<file path="src/rtl/eq_lock_monitor.sv">
`default_nettype none
// ============================================================================
//  Module   : eq_lock_monitor
//  Purpose  : Watches the eq/ne/ceq/cne flags of an upstream 4-bit comparator
//             and declares lock after LOCK_CNT consecutive valid matches.
//             Lock is dropped after UNLOCK_CNT consecutive valid mismatches.
//             Any self-contradictory flag set parks the FSM in FAULT until
//             clr_err. Saturating totals of matches and mismatches are kept.
//  Revision : 1.0  initial release
// ============================================================================
module eq_lock_monitor #(
  parameter int LOCK_CNT   = 4,   // consecutive matches to lock (1..15)
  parameter int UNLOCK_CNT = 2    // consecutive mismatches to unlock (1..15)
) (
  input  logic       clk,
  input  logic       rst_n,
  input  logic       in_valid,
  input  logic       eq,
  input  logic       ne,
  input  logic       ceq,
  input  logic       cne,
  input  logic       clr_err,
  output logic [1:0] state,
  output logic       locked,
  output logic       lock_pulse,
  output logic       unlock_pulse,
  output logic       err,
  output logic [7:0] match_cnt,
  output logic [7:0] mismatch_cnt
);

  // FSM encoding is visible on the state port, so it is fixed here.
  localparam logic [1:0] c_SEARCH = 2'b00;
  localparam logic [1:0] c_CHECK  = 2'b01;
  localparam logic [1:0] c_LOCKED = 2'b10;
  localparam logic [1:0] c_FAULT  = 2'b11;

  // Run lengths never exceed 15, so 4-bit thresholds are sufficient.
  localparam logic [3:0] c_LOCK_TH   = 4'(LOCK_CNT);
  localparam logic [3:0] c_UNLOCK_TH = 4'(UNLOCK_CNT);
  localparam logic [7:0] c_CNT_MAX   = 8'hFF;

  // --------------------------------------------------------------------------
  // Sample classification
  // --------------------------------------------------------------------------
  logic w_inconsistent;
  logic w_bad;
  logic w_match;
  logic w_mismatch;

  // A well-formed flag set has eq/ne complementary, ceq/cne complementary,
  // and eq agreeing with ceq (4-bit inputs never carry X/Z upstream).
  assign w_inconsistent = (eq == ne) || (ceq == cne) || (eq != ceq);
  assign w_bad          = in_valid &&  w_inconsistent;
  assign w_match        = in_valid && !w_inconsistent &&  eq;
  assign w_mismatch     = in_valid && !w_inconsistent && !eq;

  // --------------------------------------------------------------------------
  // State and run-length registers
  // --------------------------------------------------------------------------
  logic [1:0] r_state;
  logic [1:0] w_state_nxt;
  logic [3:0] r_run;
  logic [3:0] w_run_nxt;
  logic [3:0] r_miss;
  logic [3:0] w_miss_nxt;

  // State register: FSM state plus the match/miss run lengths.
  always_ff @(posedge clk or negedge rst_n) begin
    if (!rst_n) begin
      r_state <= c_SEARCH;
      r_run   <= 4'd0;
      r_miss  <= 4'd0;
    end else begin
      r_state <= w_state_nxt;
      r_run   <= w_run_nxt;
      r_miss  <= w_miss_nxt;
    end
  end

  // Next-state logic: an inconsistent sample overrides every other transition.
  always_comb begin
    w_state_nxt = r_state;
    w_run_nxt   = r_run;
    w_miss_nxt  = r_miss;
    if (w_bad) begin
      w_state_nxt = c_FAULT;
      w_run_nxt   = 4'd0;
      w_miss_nxt  = 4'd0;
    end else begin
      case (r_state)
        c_SEARCH: begin
          if (w_match) begin
            if (c_LOCK_TH == 4'd1) begin
              w_state_nxt = c_LOCKED;
              w_run_nxt   = 4'd0;
            end else begin
              w_state_nxt = c_CHECK;
              w_run_nxt   = 4'd1;
            end
          end
        end
        c_CHECK: begin
          if (w_match) begin
            if ((r_run + 4'd1) == c_LOCK_TH) begin
              w_state_nxt = c_LOCKED;
              w_run_nxt   = 4'd0;
            end else begin
              w_run_nxt   = r_run + 4'd1;
            end
          end else if (w_mismatch) begin
            w_state_nxt = c_SEARCH;
            w_run_nxt   = 4'd0;
          end
        end
        c_LOCKED: begin
          if (w_mismatch) begin
            if ((r_miss + 4'd1) == c_UNLOCK_TH) begin
              w_state_nxt = c_SEARCH;
              w_miss_nxt  = 4'd0;
            end else begin
              w_miss_nxt  = r_miss + 4'd1;
            end
          end else if (w_match) begin
            w_miss_nxt = 4'd0;
          end
        end
        c_FAULT: begin
          // clr_err is honoured here only; a valid bad sample was caught above.
          if (clr_err) begin
            w_state_nxt = c_SEARCH;
          end
        end
        default: begin
          w_state_nxt = c_SEARCH;
          w_run_nxt   = 4'd0;
          w_miss_nxt  = 4'd0;
        end
      endcase
    end
  end

  // --------------------------------------------------------------------------
  // Registered outputs
  // --------------------------------------------------------------------------
  logic       r_locked;
  logic       r_lock_pulse;
  logic       r_unlock_pulse;
  logic       r_err;
  logic [7:0] r_match_cnt;
  logic [7:0] r_mismatch_cnt;

  logic       w_locked_nxt;
  logic       w_lock_pulse_nxt;
  logic       w_unlock_pulse_nxt;
  logic       w_err_nxt;
  logic [7:0] w_match_cnt_nxt;
  logic [7:0] w_mismatch_cnt_nxt;

  // Output logic: derive next-cycle outputs from the transition being taken.
  always_comb begin
    w_locked_nxt       = (w_state_nxt == c_LOCKED);
    // FAULT exits only to SEARCH, so entering LOCKED is always a real lock.
    w_lock_pulse_nxt   = (r_state != c_LOCKED) && (w_state_nxt == c_LOCKED);
    // LOCKED -> FAULT deliberately gives no unlock event.
    w_unlock_pulse_nxt = (r_state == c_LOCKED) && (w_state_nxt == c_SEARCH);
    w_err_nxt          = (w_state_nxt == c_FAULT);
    w_match_cnt_nxt    = r_match_cnt;
    w_mismatch_cnt_nxt = r_mismatch_cnt;
    if (w_match && (r_match_cnt != c_CNT_MAX)) begin
      w_match_cnt_nxt = r_match_cnt + 8'd1;
    end
    if (w_mismatch && (r_mismatch_cnt != c_CNT_MAX)) begin
      w_mismatch_cnt_nxt = r_mismatch_cnt + 8'd1;
    end
  end

  // Output register: every output has exactly one cycle of latency.
  always_ff @(posedge clk or negedge rst_n) begin
    if (!rst_n) begin
      r_locked       <= 1'b0;
      r_lock_pulse   <= 1'b0;
      r_unlock_pulse <= 1'b0;
      r_err          <= 1'b0;
      r_match_cnt    <= 8'd0;
      r_mismatch_cnt <= 8'd0;
    end else begin
      r_locked       <= w_locked_nxt;
      r_lock_pulse   <= w_lock_pulse_nxt;
      r_unlock_pulse <= w_unlock_pulse_nxt;
      r_err          <= w_err_nxt;
      r_match_cnt    <= w_match_cnt_nxt;
      r_mismatch_cnt <= w_mismatch_cnt_nxt;
    end
  end

  assign state        = r_state;
  assign locked       = r_locked;
  assign lock_pulse   = r_lock_pulse;
  assign unlock_pulse = r_unlock_pulse;
  assign err          = r_err;
  assign match_cnt    = r_match_cnt;
  assign mismatch_cnt = r_mismatch_cnt;

endmodule
`default_nettype wire

</file>
<file path="config.mk">
export PLATFORM = ihp-sg13g2
export DESIGN_NAME = eq_lock_monitor
export DESIGN_NICKNAME = d
export VERILOG_FILES = /design/src/rtl/eq_lock_monitor.sv
export SDC_FILE = /design/constraint.sdc
export NUM_CORES = 1
export LEC_CHECK = 0
export BUFFER_PORTS_ARGS = -buffer_cell sg13g2_buf_2
export CORE_UTILIZATION = 56
export CTS_BUF_LIST = sg13g2_buf_2
export DETAILED_ROUTE_END_ITERATION = 8
export PLACE_DENSITY = 0.93
export SYNTH_ARGS = -nofsm -noshare
export SYNTH_HDL_FRONTEND = slang
export SYNTH_SLANG_ARGS = --single-unit
export TNS_END_PERCENT = 20
</file>
<file path="constraint.sdc">
create_clock -name clk -period 1.47 [get_ports clk]
set_input_delay 0.2205 -clock clk [delete_from_list [all_inputs] [get_ports clk]]
set_output_delay 0.2205 -clock clk [all_outputs]
set_load 0.01 [all_outputs]
</file>
Word level (Yosys, flattened, before mapping)
Cells that the tools add are included.
{"block": "totals", "ff_bits": 30, "in_bits": 8, "output_inout_bits": 22, "wordCells": 67}
{"block": "classes", "n_addsub": 4, "n_eq_ne": 15, "n_mux": 20, "reduce_logical": 19}
{"operator": "$mux W4", "n": 10}
{"operator": "$add A8 B1 Y8 const B", "n": 2}
{"operator": "$mux W2", "n": 8}
{"operator": "$ne A8 B8 Y1 const B", "n": 2}
{"operator": "$add A4 B1 Y4 const B", "n": 2}
{"operator": "$eq A2 B2 Y1 const B", "n": 4}
{"operator": "$logic_and A1 B1 Y1", "n": 8}
{"operator": "$pmux W2 S4", "n": 1}
{"operator": "$pmux W4 S2", "n": 1}
{"operator": "$reduce_bool A3 Y1", "n": 2}
{"operator": "$eq A4 B2 Y1 const B", "n": 1}
{"operator": "$eq A4 B3 Y1 const B", "n": 1}
{"operator": "$logic_not A2 Y1", "n": 2}
{"operator": "$ne A4 B4 Y1 const B", "n": 1}
{"operator": "$ne A3 B3 Y1 const B", "n": 1}
{"operator": "$reduce_and A3 Y1", "n": 1}
{"operator": "$eq A1 B1 Y1", "n": 2}
{"operator": "$eq A2 B1 Y1 const B", "n": 1}
{"operator": "$logic_not A1 Y1", "n": 2}
{"operator": "$logic_or A1 B1 Y1", "n": 2}
{"operator": "$ne A2 B2 Y1 const B", "n": 1}
{"operator": "$reduce_and A2 Y1", "n": 1}
{"operator": "$reduce_bool A2 Y1", "n": 1}
{"operator": "$ne A1 B1 Y1", "n": 1}

Logic depth before layout (Yosys ltp)
Gate-level depths: netlist (run 1).
{"block": "logic_depth", "depth_word": 12, "ltp_mapped": 6}

Least setup slack after synthesis (run 1)
No wires, ideal clock.
{"block": "synth_timing", "kind": "flip-flop to flip-flop", "start": "reg r_state[0], in the netlist state[0]", "end": "reg r_locked, in the netlist locked", "setup_time_ns": 0.121, "t_arrival_ns": 0.955, "slack_ns": 0.393, "path_stages_with_launch": 6, "n_path_buf": 0, "synth_period_minus_slack_ns": 1.077, "path_cell_list": "dfrbpq_1 -> nor2b_2 -> nand4_1 -> or4_1 -> nand3_1 -> nor2b_1"}
{"block": "synth_via", "elab_cells_between_ends": 14, "cone_classes": "eq/ne: 4; mux: 9; reduce/logical: 1"}
{"element": "start, declared", "line_no": "61", "rtl": "logic [1:0] r_state;"}
{"element": "start signal, assigned", "line_no": "71", "rtl": "r_state <= c_SEARCH;"}
{"element": "start signal, assigned", "line_no": "75", "rtl": "r_state <= w_state_nxt;"}
{"element": "$eq A2 B2 Y1 (tied with other cells)", "line_no": "91", "rtl": "case (r_state)"}
{"element": "$pmux W2 S4 (*)", "line_no": "91"}
{"element": "$mux W2 (*)", "line_no": "86", "rtl": "if (w_bad) begin"}
{"element": "net w_state_nxt[1]", "line_no": "62", "rtl": "logic [1:0] w_state_nxt;"}
{"element": "$eq A2 B2 Y1 (*)", "line_no": "162", "rtl": "w_locked_nxt = (w_state_nxt == c_LOCKED);"}
{"element": "net w_locked_nxt", "line_no": "153", "rtl": "logic w_locked_nxt;"}
{"element": "end signal, assigned", "line_no": "188", "rtl": "r_locked <= w_locked_nxt;"}
{"element": "end, declared", "line_no": "146", "rtl": "logic r_locked;"}
Mark *: on every way through the listed nets, which the timed path passes. The rest lies on a longest branch.
A chain may end at the register's enable or synchronous reset.

Worst setup path in the final report (run 1)
{"block": "layout_timing", "start": "reg r_state[1], in the netlist state[1]", "end": "reg r_miss[3]"}
{"block": "layout_via", "elab_chain_len": 3}
{"element": "$eq A2 B2 Y1", "line_no": "91"}
{"element": "$reduce_bool A2 Y1 (no line)"}
{"element": "$reduce_and A2 Y1 (no line)"}
{"element": "end signal, assigned", "line_no": "77", "rtl": "r_miss <= w_miss_nxt;"}
{"element": "end, declared", "line_no": "65", "rtl": "logic [3:0] r_miss;"}
No other way between the ends.

==> impl_metrics.toml, run 1 <==
[die]
fp-row-count = 17
core_area_mm2 = 0.00444
start_util_pct = 60.7
ios = 30
die_y_um = 104
die_w_um = 104
taps = 0
design.die.area_mm2 = 0.0109

[routing]
route.vias.total = 1247
viasPerCell = 6.08
routedWlPerCell_um = 22.4
antenna_left = 0
drt_iter0_drc = 112
routed_wl_um = 4590
drcViolationCount = 0
firstDrtPassIters = 4

[synthesis]
synthCells = 158
yosysMostFrequentCell = "dfrbpq_1"
yosysTopAreaCellShare_pct = 54.5
synth_cell_types = 25
ys_seq_area_share_pct = 54.5
ys_ff_latch = 30
synth_common_cells = "30 x dfrbpq_1, 16 x o21ai_1, 14 x nand2_1"
avgSynthCellArea_um2 = 17.1
synth.largest_area_cell = "dfrbpq_1"
synth_area_mm2 = 0.00270
syn_nets = 166
ys_warn_count = 1
synth_ff_type = "dfrbpq_1"
synth.area.top_cells = "dfrbpq_1 54%, o21ai_1 5.4%, xnor2_1 4.3%"

[critical_path]
critical_path_class = "flip-flop to flip-flop"
worstPathMaxFanout = 8
critPathLaunchType = "flip-flop"
end_kind = "flip-flop"
cp_data_arrival_time_ns = 1.18
required_ns = 1.58

[sta]
finalSetupViolations = 0
finClkSkew_ns = 0.00848
layout_min_cycle_time_ns = 1.07
slew_headroom_pct = 88.4
hold_viol_final = 0
post-route-period-util_pct = 72.8
tightest_slew_ns = 0.291
slew_viol_final = 0
rsz0062_at_grt = "false"
fin_tns_setup_ns = 0
drv_fanout = 0
max_freq_mhz = 934

[cts]
post_cts_resized = 0
clkSinkCount = 30
clock_latency_ns = 0.23
root_buffer = "buf_2"
cts_tree = "built"
htreeDepth = 3
post-cts-setup-buffers = 0
clk_pin_slew_ns = 0.06
cts_made_buffers = 9
clockBufferDepth = 2
cts.hold.buffers_added = 0

[grt]
gr-total-overflow = 0
grt_max_degree = 9
antenna_found_initial = 0
grt_pass1_wl_um = 7560
grt_pass1_vias = 1207
track_usage_pct = 6.39

[finish]
nets = 213
drive_gt1_share_pct = 20.0
final_util_pct = 69.6
n_antenna_cell = 0
syn2layout_area_growth_pct = 14.5

[power_and_ir_drop]
ir_worst_vdd_mv = 2.46
p_per_area_mw_per_mm2 = 574
leakage_nw = 101

[placement]
numPortBuffers = 29
routabilityCongestion = 0.509
hpwl_um = 3620

[status]
status = "finished clean"

[hold_path]
min_path_type = "primary input to flip-flop"

[job]
max_cap_viol_count = 0
[through the flow]
step | total power, mW | hold slack (ns) | setup slack [ns] | std cells | area [µm²]
final | 1.77 | 0.151 | 0.399 | 205 | 3090
after global routing | 1.85 | 0.126 | 0.255 | 205 | 3090
after CTS | 1.79 | 0.144 | 0.402 | 205 | 3090
after detailed placement | 1.49 | 0.296 | 0.242 | 194 | 3000
after global placement | 1.48 | 0.280 | 0.303 | 194 | 3000
after floorplan | 1.37 | 0.286 | 0.393 | 158 | 2700
[layer usage]
| metal | wire length [µm] | part of all wire, % | global-route usage, % | vias up |
|---|---|---|---|---|
| Metal1 | - | - | - | 665 |
| Metal2 | 2540 | 55 | 18.6 | 546 |
| Metal3 | 1890 | 41 | 8.34 | 36 |
| Metal4 | 152 | 3.3 | 0 | 0 |
| Metal5 | 0 | 0 | 0 | - |
[critical path, stage by stage, from the launching register on]
cell and delay (ns):
dfrbpq_1 0.20, buf_1 0.16, nand2b_1 0.15, inv_1 0.08, o21ai_1 0.12, o21ai_1 0.16, o21ai_1 0.07
[registers in the layout (all words and copies together) (netlist names)]
signal and cells:
match_cnt 8, mismatch_cnt 8, r_miss 4, r_run 4, state 2, err 1, lock_pulse 1, locked 1
unlock_pulse 1
[final cells by class]
type / count / area (µm²)
timing repair buffer: 39 / 336
clock buffer: 9 / 81.6
clock inverter: 2 / 10.9
sequential: 30 / 1470
fill: 213 / 1350
inverter: 8 / 43.5
multi-input combinational: 117 / 1150
[power breakdown]
part	total [mW]	internal, mW	switching, mW
Sequential	1.28	1.21	0.0677
Combinational	0.186	0.0925	0.0931
Clock	0.308	0.124	0.184
Total	1.77	1.43	0.345
[worst paths after layout]
check | startpoint | to | slack, ns | cells after the start
max | state[1] | r_miss[3] | 0.40 | 6
min | clr_err | err | 0.15 | 2
min reg2reg | match_cnt[3] | match_cnt[3] | 0.30 | 1
min in group asynchronous | rst_n | r_miss[2] | 0.22 | 1
max in group asynchronous | rst_n | mismatch_cnt[1] | 0.95 | 2
max reg2reg | state[1] | r_miss[3] | 0.40 | 6
[cell families (layout without fill, tap and decap cells)]
family / Yosys count / count (layout) / share of synthesized area (%)
simple gates: 72 / 72 / 24.3
compound gates: 34 / 34 / 12.2
flops: 30 / 30 / 54.5
buf+inv: 11 / 58 / 2.96
xor+xnor: 10 / 10 / 5.38
mux: 1 / 1 / 0.673
[layout by cell type, fill, tap and decap left out, types with 2 or more instances in the layout]
| cell type | netlist | layout |
|---|---|---|
| a21o_1 | 5 | 5 |
| a21oi_1 | 12 | 12 |
| and2_1 | 5 | 5 |
| and4_1 | 4 | 4 |
| buf_1 | 1 | 10 |
| buf_2 | 0 | 38 |
| dfrbpq_1 | 30 | 30 |
| inv_1 | 8 | 10 |
| nand2_1 | 14 | 14 |
| nand2b_1 | 4 | 4 |
| nand3_1 | 9 | 9 |
| nand3b_1 | 2 | 2 |
| nand4_1 | 4 | 4 |
| nor2_1 | 13 | 13 |
| nor2_2 | 2 | 2 |
| nor2b_1 | 7 | 7 |
| nor3_1 | 4 | 4 |
| nor4_1 | 2 | 2 |
| o21ai_1 | 16 | 16 |
| xnor2_1 | 8 | 8 |
| xor2_1 | 2 | 2 |
No activity file was read; power rests on OpenSTA's default activity.
==> run 2: changes to the inputs <==
--- a/config.mk
+++ b/config.mk
@@ -5,11 +5,12 @@
 export SDC_FILE = /design/constraint.sdc
 export NUM_CORES = 1
 export LEC_CHECK = 0
+export ABC_AREA = 1
 export BUFFER_PORTS_ARGS = -buffer_cell sg13g2_buf_2
-export CORE_UTILIZATION = 56
+export CORE_UTILIZATION = 57
 export CTS_BUF_LIST = sg13g2_buf_2
 export DETAILED_ROUTE_END_ITERATION = 8
-export PLACE_DENSITY = 0.93
+export PLACE_DENSITY = 0.94
 export SYNTH_ARGS = -nofsm -noshare
 export SYNTH_HDL_FRONTEND = slang
 export SYNTH_SLANG_ARGS = --single-unit
==> constraint.sdc (replaced) <==
create_clock -name clk -period 1.06 [get_ports clk]
set_input_delay 0.159 -clock clk [delete_from_list [all_inputs] [get_ports clk]]
set_output_delay 0.159 -clock clk [all_outputs]
set_load 0.01 [all_outputs]
==> run 2 against run 1 <==
  * Power is 57% higher
  * Critical path type unchanged
  * Clock skew rose by 0.00084 ns
  * Synthesized cell count up 25%
  * Sequential power rose by 38%
  * Combinational power rose to 2.7 times the previous value
  * Cell count rose by 39%
  * Via count grew 22%
  * Area after synthesis rose by 6.3%
  * First-iteration DRC count decreased by 32%
  * Sequential share of layout area is 6.6 points lower
  * Core utilization grew 5.7 points
  * Largest cell class unchanged
==> impl_metrics.toml, run 2 <==
[routing]
wl_metal3_um = 2220
route.vias.total = 1517
antenna_left = 0
top_layer = "Metal4"
drt_iter0_drc = 76
routedWlPerCell_um = 19.3
metal2_length_um = 3070
routed_wl_um = 5480
viasPerCell = 5.34
firstDrtPassIters = 4
routed-wl-metal4_um = 189
drcViolationCount = 0

[placement]
numPortBuffers = 29
hpwl_um = 4050
routabilityCongestion = 0.508
placed_cells = 261

[die]
start_util_pct = 59.7
fp-row-count = 18
ios = 30
die_w_um = 106
taps = 0
core_area_mm2 = 0.00480
die_y_um = 106
design.die.area_mm2 = 0.0112

[grt]
grt_max_degree = 9
grt_pass1_wl_um = 8750
gr-total-overflow = 0
grt_pass1_vias = 1502
antenna_found_initial = 0
track_usage_pct = 7.31

[sta]
rsz0062_at_grt = "true"
finalSetupViolations = 0
hold_viol_final = 0
slew_headroom_pct = 91.5
tightest_slew_ns = 0.213
fin_tns_setup_ns = 0
post-route-period-util_pct = 98.9
finClkSkew_ns = 0.00932
worst_hold_slack_ns = 0.170
slew_viol_final = 0
layout_min_cycle_time_ns = 1.05
max_freq_mhz = 954
drv_fanout = 0

[critical_path]
critical_path_class = "flip-flop to flip-flop"
required_ns = 1.19
r2r_start = "mismatch_cnt[1]"
worst-path-buf-inv = 1
crit_path_start = "mismatch_cnt[1]"
cp_data_arrival_time_ns = 1.18
cp_top_family = "simple AND/OR/NAND/NOR gates"
worstRegToRegCells = 8
path_cells = "nand3_1 -> nor2_2 -> nand2_2 -> nor2b_2 -> nand3_1 -> buf_2 -> nand3_1 -> nand2_1"
cp-endpoint = "mismatch_cnt[2]"
worst_path_most_repeated_cell = "nand3_1"
critPathLaunchType = "flip-flop"
worstPathMaxFanout = 5
crit_cells = 8
worstReg2RegEnd = "mismatch_cnt[2]"
r2r_slack_ns = 0.01
cpMaxStageDelayCell = "dfrbpq_2"
critPathMaxStageDelay_ns = 0.22
end_kind = "flip-flop"

[finish]
syn2layout_area_growth_pct = 26.1
n_antenna_cell = 0
drive_gt1_share_pct = 22.5
layout_commonest_cell = "buf_2"
layout_common_cells = "46 x buf_2, 45 x nand2_1, 38 x buf_1"
layout.cells.non_filler = 284
final_util_pct = 75.3
nets = 288

[cts]
cts.hold.buffers_added = 0
root_buffer = "buf_2"
clkSinkCount = 30
cts_made_buffers = 9
htreeDepth = 3
clock_latency_ns = 0.25
cts_tree = "built"
clk_pin_slew_ns = 0.05
clockBufferDepth = 2

[power_and_ir_drop]
power_mw = 2.79
p_clk_share_pct = 18.3
p_int_mw = 2.19
p_per_area_mw_per_mm2 = 771
leakage_nw = 94.9
p_switching_uw = 597
ir_worst_vdd_mv = 5.86
swShare_pct = 21.4
seq_power_share_pct = 63.7
p_comb_share_pct = 18.0

[synthesis]
synth.largest_area_cell = "dfrbpq_1"
yosysMostFrequentCell = "nand2_1"
syn_nets = 206
synth_cell_types = 18
synth_ff_type = "dfrbpq_1"
synthCells = 198
synth.area.top_cells = "dfrbpq_1 51%, nand2_1 12%, nand3_1 7.6%"
synth_area_mm2 = 0.00287
synth_common_cells = "47 x nand2_1, 30 x dfrbpq_1, 27 x inv_1"
avgSynthCellArea_um2 = 14.5
yosysTopAreaCellShare_pct = 51.3
ys_warn_count = 1
ys_ff_latch = 30
ys_seq_area_share_pct = 51.3

[job]
max_cap_viol_count = 0

[hold_path]
min_path_type = "primary input to async pin"

[status]
status = "finished clean"
[run 2: changes by cell type after synthesis, sizes merged, moves of 4 or more]
cell,previous run,this run
o21ai,16,9
nand3,9,24
and2,5,0
a21o,5,0
and4,4,0
inv,8,27
nand2,14,51
[run 2: worst min path at each step]
stage,from,end,slack [ns],cells past startpoint
after floorplan,rst_n,err,0.26,0
after global placement,r_miss[2],r_miss[2],0.29,2
after detailed placement,r_miss[2],r_miss[2],0.30,2
after CTS,rst_n,match_cnt[4],0.17,1
after global routing,rst_n,match_cnt[4],0.16,1
final,rst_n,match_cnt[6],0.17,1
[run 2: layer usage]
layer | vias up | GRT usage (%)
Metal2 | 654 | 19.4
Metal3 | 46 | 10.5
Metal4 | 0 | 0.482
Metal5 | - | 0
Metal1 | 817 | -
[run 2: cell families after synthesis]
kind of cell / Yosys count / share of synthesized area, %
AO/OA/AOI/OAI: 18 / 5.70
XOR/XNOR: 11 / 5.57
flip-flops: 30 / 51.3
AND/OR/NAND/NOR: 110 / 31.7
buffers and inverters: 29 / 5.76
[run 2: power groups by stage]
stage                     Combinational (mW)  Sequential [mW]  Clock (mW)
after floorplan                        0.195             1.84           0
after global placement                 0.436             1.81           0
after detailed placement               0.454             1.82           0
after CTS                              0.460             1.80       0.510
after global routing                   0.556             1.78       0.572
final                                  0.500             1.77       0.511
[run 2: cell type report]
| class | instances | area, µm² |
|---|---|---|
| Timing Repair Buffer | 73 | 613 |
| Clock inverter | 2 | 10.9 |
| Sequential cell | 30 | 1480 |
| Fill cell | 218 | 1190 |
| Inverter | 27 | 147 |
| Multi-Input combinational cell | 139 | 1250 |
| Clock buffer | 13 | 118 |
[run 2: metrics by stage]
| step | worst slack (ns) | area (µm²) |
|---|---|---|
| 2_1_floorplan | -0.00846 | 2880 |
| 3_3_place_gp | -0.0705 | 3410 |
| 3_5_place_dp | -0.125 | 3410 |
| 4_1_cts | -0.00291 | 3550 |
| 5_1_grt | -0.0746 | 3610 |
| 6_report | 0.0115 | 3610 |
[run 2: what timing repair did]
item	CTS	global route
resized for setup	3	2
endpoints found under the setup margin	8	13
pin swaps	2	4
setup buffers	1	7
==> run 3: changes to the inputs <==
--- a/config.mk
+++ b/config.mk
@@ -11,6 +11,8 @@
 export CTS_BUF_LIST = sg13g2_buf_2
 export DETAILED_ROUTE_END_ITERATION = 8
 export PLACE_DENSITY = 0.94
+export SKIP_LAST_GASP = 1
+export SLEW_MARGIN = 20
 export SYNTH_ARGS = -nofsm -noshare
 export SYNTH_HDL_FRONTEND = slang
 export SYNTH_SLANG_ARGS = --single-unit
==> constraint.sdc (replaced) <==
create_clock -name clk -period 1 [get_ports clk]
set_input_delay 0.15 -clock clk [delete_from_list [all_inputs] [get_ports clk]]
set_output_delay 0.15 -clock clk [all_outputs]
set_load 0.01 [all_outputs]
==> run 3 against run 2 <==
  * The flow now finishes with violations (setup timing)
  * Die area unchanged
  * Power up 6.4%
  * Clock skew up 0.0018 ns
  * Routed wire length down 3.0%
  * Combinational power up 13%
  * Setup slack worse by 0.026 ns
  * Sequential power up 5%
  * Via count up 1.7%
  * Cell count up 2.1%
  * Register-to-register slack worse by 0.03 ns
  * Hold slack worse by 0.022 ns
  * Sequential share of layout area down 0.31 points
  * Largest cell class unchanged
  * Highest routed layer unchanged
==> impl_metrics.toml, run 3 (synthesized netlist as in run 2, its figures left out) <==
[status]
status = "complete, but fails checks"
violations = "setup timing"

[cts]
clkSinkCount = 30
clock_latency_ns = 0.23
htreeDepth = 3
cts_made_buffers = 9
cts.hold.buffers_added = 0
root_buffer = "buf_2"
clockBufferDepth = 2
cts_tree = "built"
clk_pin_slew_ns = 0.06

[power_and_ir_drop]
leakage_nw = 93.8
p_clk_share_pct = 18.3
p_int_mw = 2.32
p_switching_uw = 638
p_comb_share_pct = 19.0
seq_power_share_pct = 62.7
p_per_area_mw_per_mm2 = 814
swShare_pct = 21.5
ir_worst_vdd_mv = 2.78

[finish]
n_fill_cell = 221
layout_common_cells = "47 x nand2_1, 47 x buf_2, 44 x buf_1"
syn2layout_area_growth_pct = 27.0
multiInputGateArea_mm2 = 0.00124
register_area_mm2 = 0.00148
nets = 294
layout.cells.non_filler = 290
drive_gt1_share_pct = 21.4
n_antenna_cell = 0

[die]
core_area_mm2 = 0.00480
die_w_um = 106
fp-row-count = 18
ios = 30
start_util_pct = 59.7
die_y_um = 106
design.die.area_mm2 = 0.0112
taps = 0

[routing]
antenna_left = 0
drt_iter0_drc = 110
drcViolationCount = 0
routed_wl_um = 5310
routedWlPerCell_um = 18.3
firstDrtPassIters = 4
route.vias.total = 1543
viasPerCell = 5.32

[sta]
slew_viol_final = 0
finClkSkew_ns = 0.0112
fin_tns_setup_ns = -0.0211
slew_headroom_pct = 91.6
hold_viol_final = 0
fin_ws_ns = -0.0143
worst_hold_slack_ns = 0.148
max_freq_mhz = 986
rsz0062_at_grt = "true"
tightest_slew_ns = 0.212
post-route-period-util_pct = 101
finalSetupViolations = 2
layout_min_cycle_time_ns = 1.01
drv_fanout = 0

[hold_path]
min_path_type = "primary input to async pin"

[critical_path]
required_ns = 1.11
r2r_start = "match_cnt[2]"
critPathLaunchType = "flip-flop"
worstRegToRegCells = 8
cp_data_arrival_time_ns = 1.12
cp-endpoint = "match_cnt[2]"
r2r_slack_ns = -0.01
end_kind = "flip-flop"
worstPathMaxFanout = 5
worstReg2RegEnd = "match_cnt[2]"
crit_path_start = "match_cnt[2]"
critical_path_class = "flip-flop to flip-flop"

[placement]
placed_cells = 271
hpwl_um = 4000
routabilityCongestion = 0.498
dp_slack_ns = -0.197
numPortBuffers = 29

[grt]
grt_pass1_vias = 1565
antenna_found_initial = 0
gr-total-overflow = 0
grt_max_degree = 9
grt_pass1_wl_um = 9040
track_usage_pct = 7.40

[job]
max_cap_viol_count = 0
run 3: cell count changes in the layout (fill, tap and decap cells not counted), sizes merged:
cell	delta
buf	+6
run 3: per-stage QoR:
stage                     power [mW]  utilization (%)  instance area, µm²
after global placement          2.41             72.4                3480
after CTS                       2.96             75.8                3640
after detailed placement        2.43             72.4                3480
after global routing            3.10             75.9                3640
after floorplan                 2.16                -                2880
final                           2.96             75.9                3640
run 3: how the worst min path moves through the flow:
stage / endpoint / startpoint
after floorplan: err / rst_n
after global placement: r_miss[2] / r_miss[2]
after detailed placement: mismatch_cnt[6] / mismatch_cnt[6]
after CTS: match_cnt[6] / rst_n
after global routing: match_cnt[6] / rst_n
final: match_cnt[6] / rst_n
run 3: power by group through the flow:
| stage | combinational (mW) | clock [mW] | sequential (mW) |
|---|---|---|---|
| global route | 0.634 | 0.602 | 1.87 |
| floorplan | 0.207 | 0 | 1.96 |
| CTS | 0.552 | 0.546 | 1.86 |
| finish | 0.564 | 0.541 | 1.86 |
| detailed placement | 0.547 | 0 | 1.88 |
| global placement | 0.533 | 0 | 1.88 |
run 3: worst max-delay path: stages, from the launching register on:
cell and delay [ns]:
dfrbpq_2 0.19, nand3_1 0.12, nor2b_2 0.08, nand2_2 0.07, nor2b_2 0.06, nand3_1 0.11, buf_2 0.13, nand3_1 0.06
nand2_1 0.07
run 3: layout make-up:
| cell class | instances | area share [%] |
|---|---|---|
| clock buffers | 13 | 3.24 |
| clock inverters | 2 | 0.299 |
| inverters | 27 | 4.04 |
| multi-input cells | 139 | 33.9 |
| flip-flops and latches | 30 | 40.6 |
| repair buffers | 79 | 17.9 |
run 3: what timing repair did:
action	in CTS	in global routing
setup buffers	4	0
setup endpoints to repair	11	24
pin swaps	1	2
gates resized for setup	2	1
run 3: routing by layer:
metal   GRT usage, %  up-vias  wire (µm)
Metal2          20.1      664       2890
Metal4             0        0        275
Metal5             0        -          0
Metal1             -      827          -
Metal3          10.7       52       2150
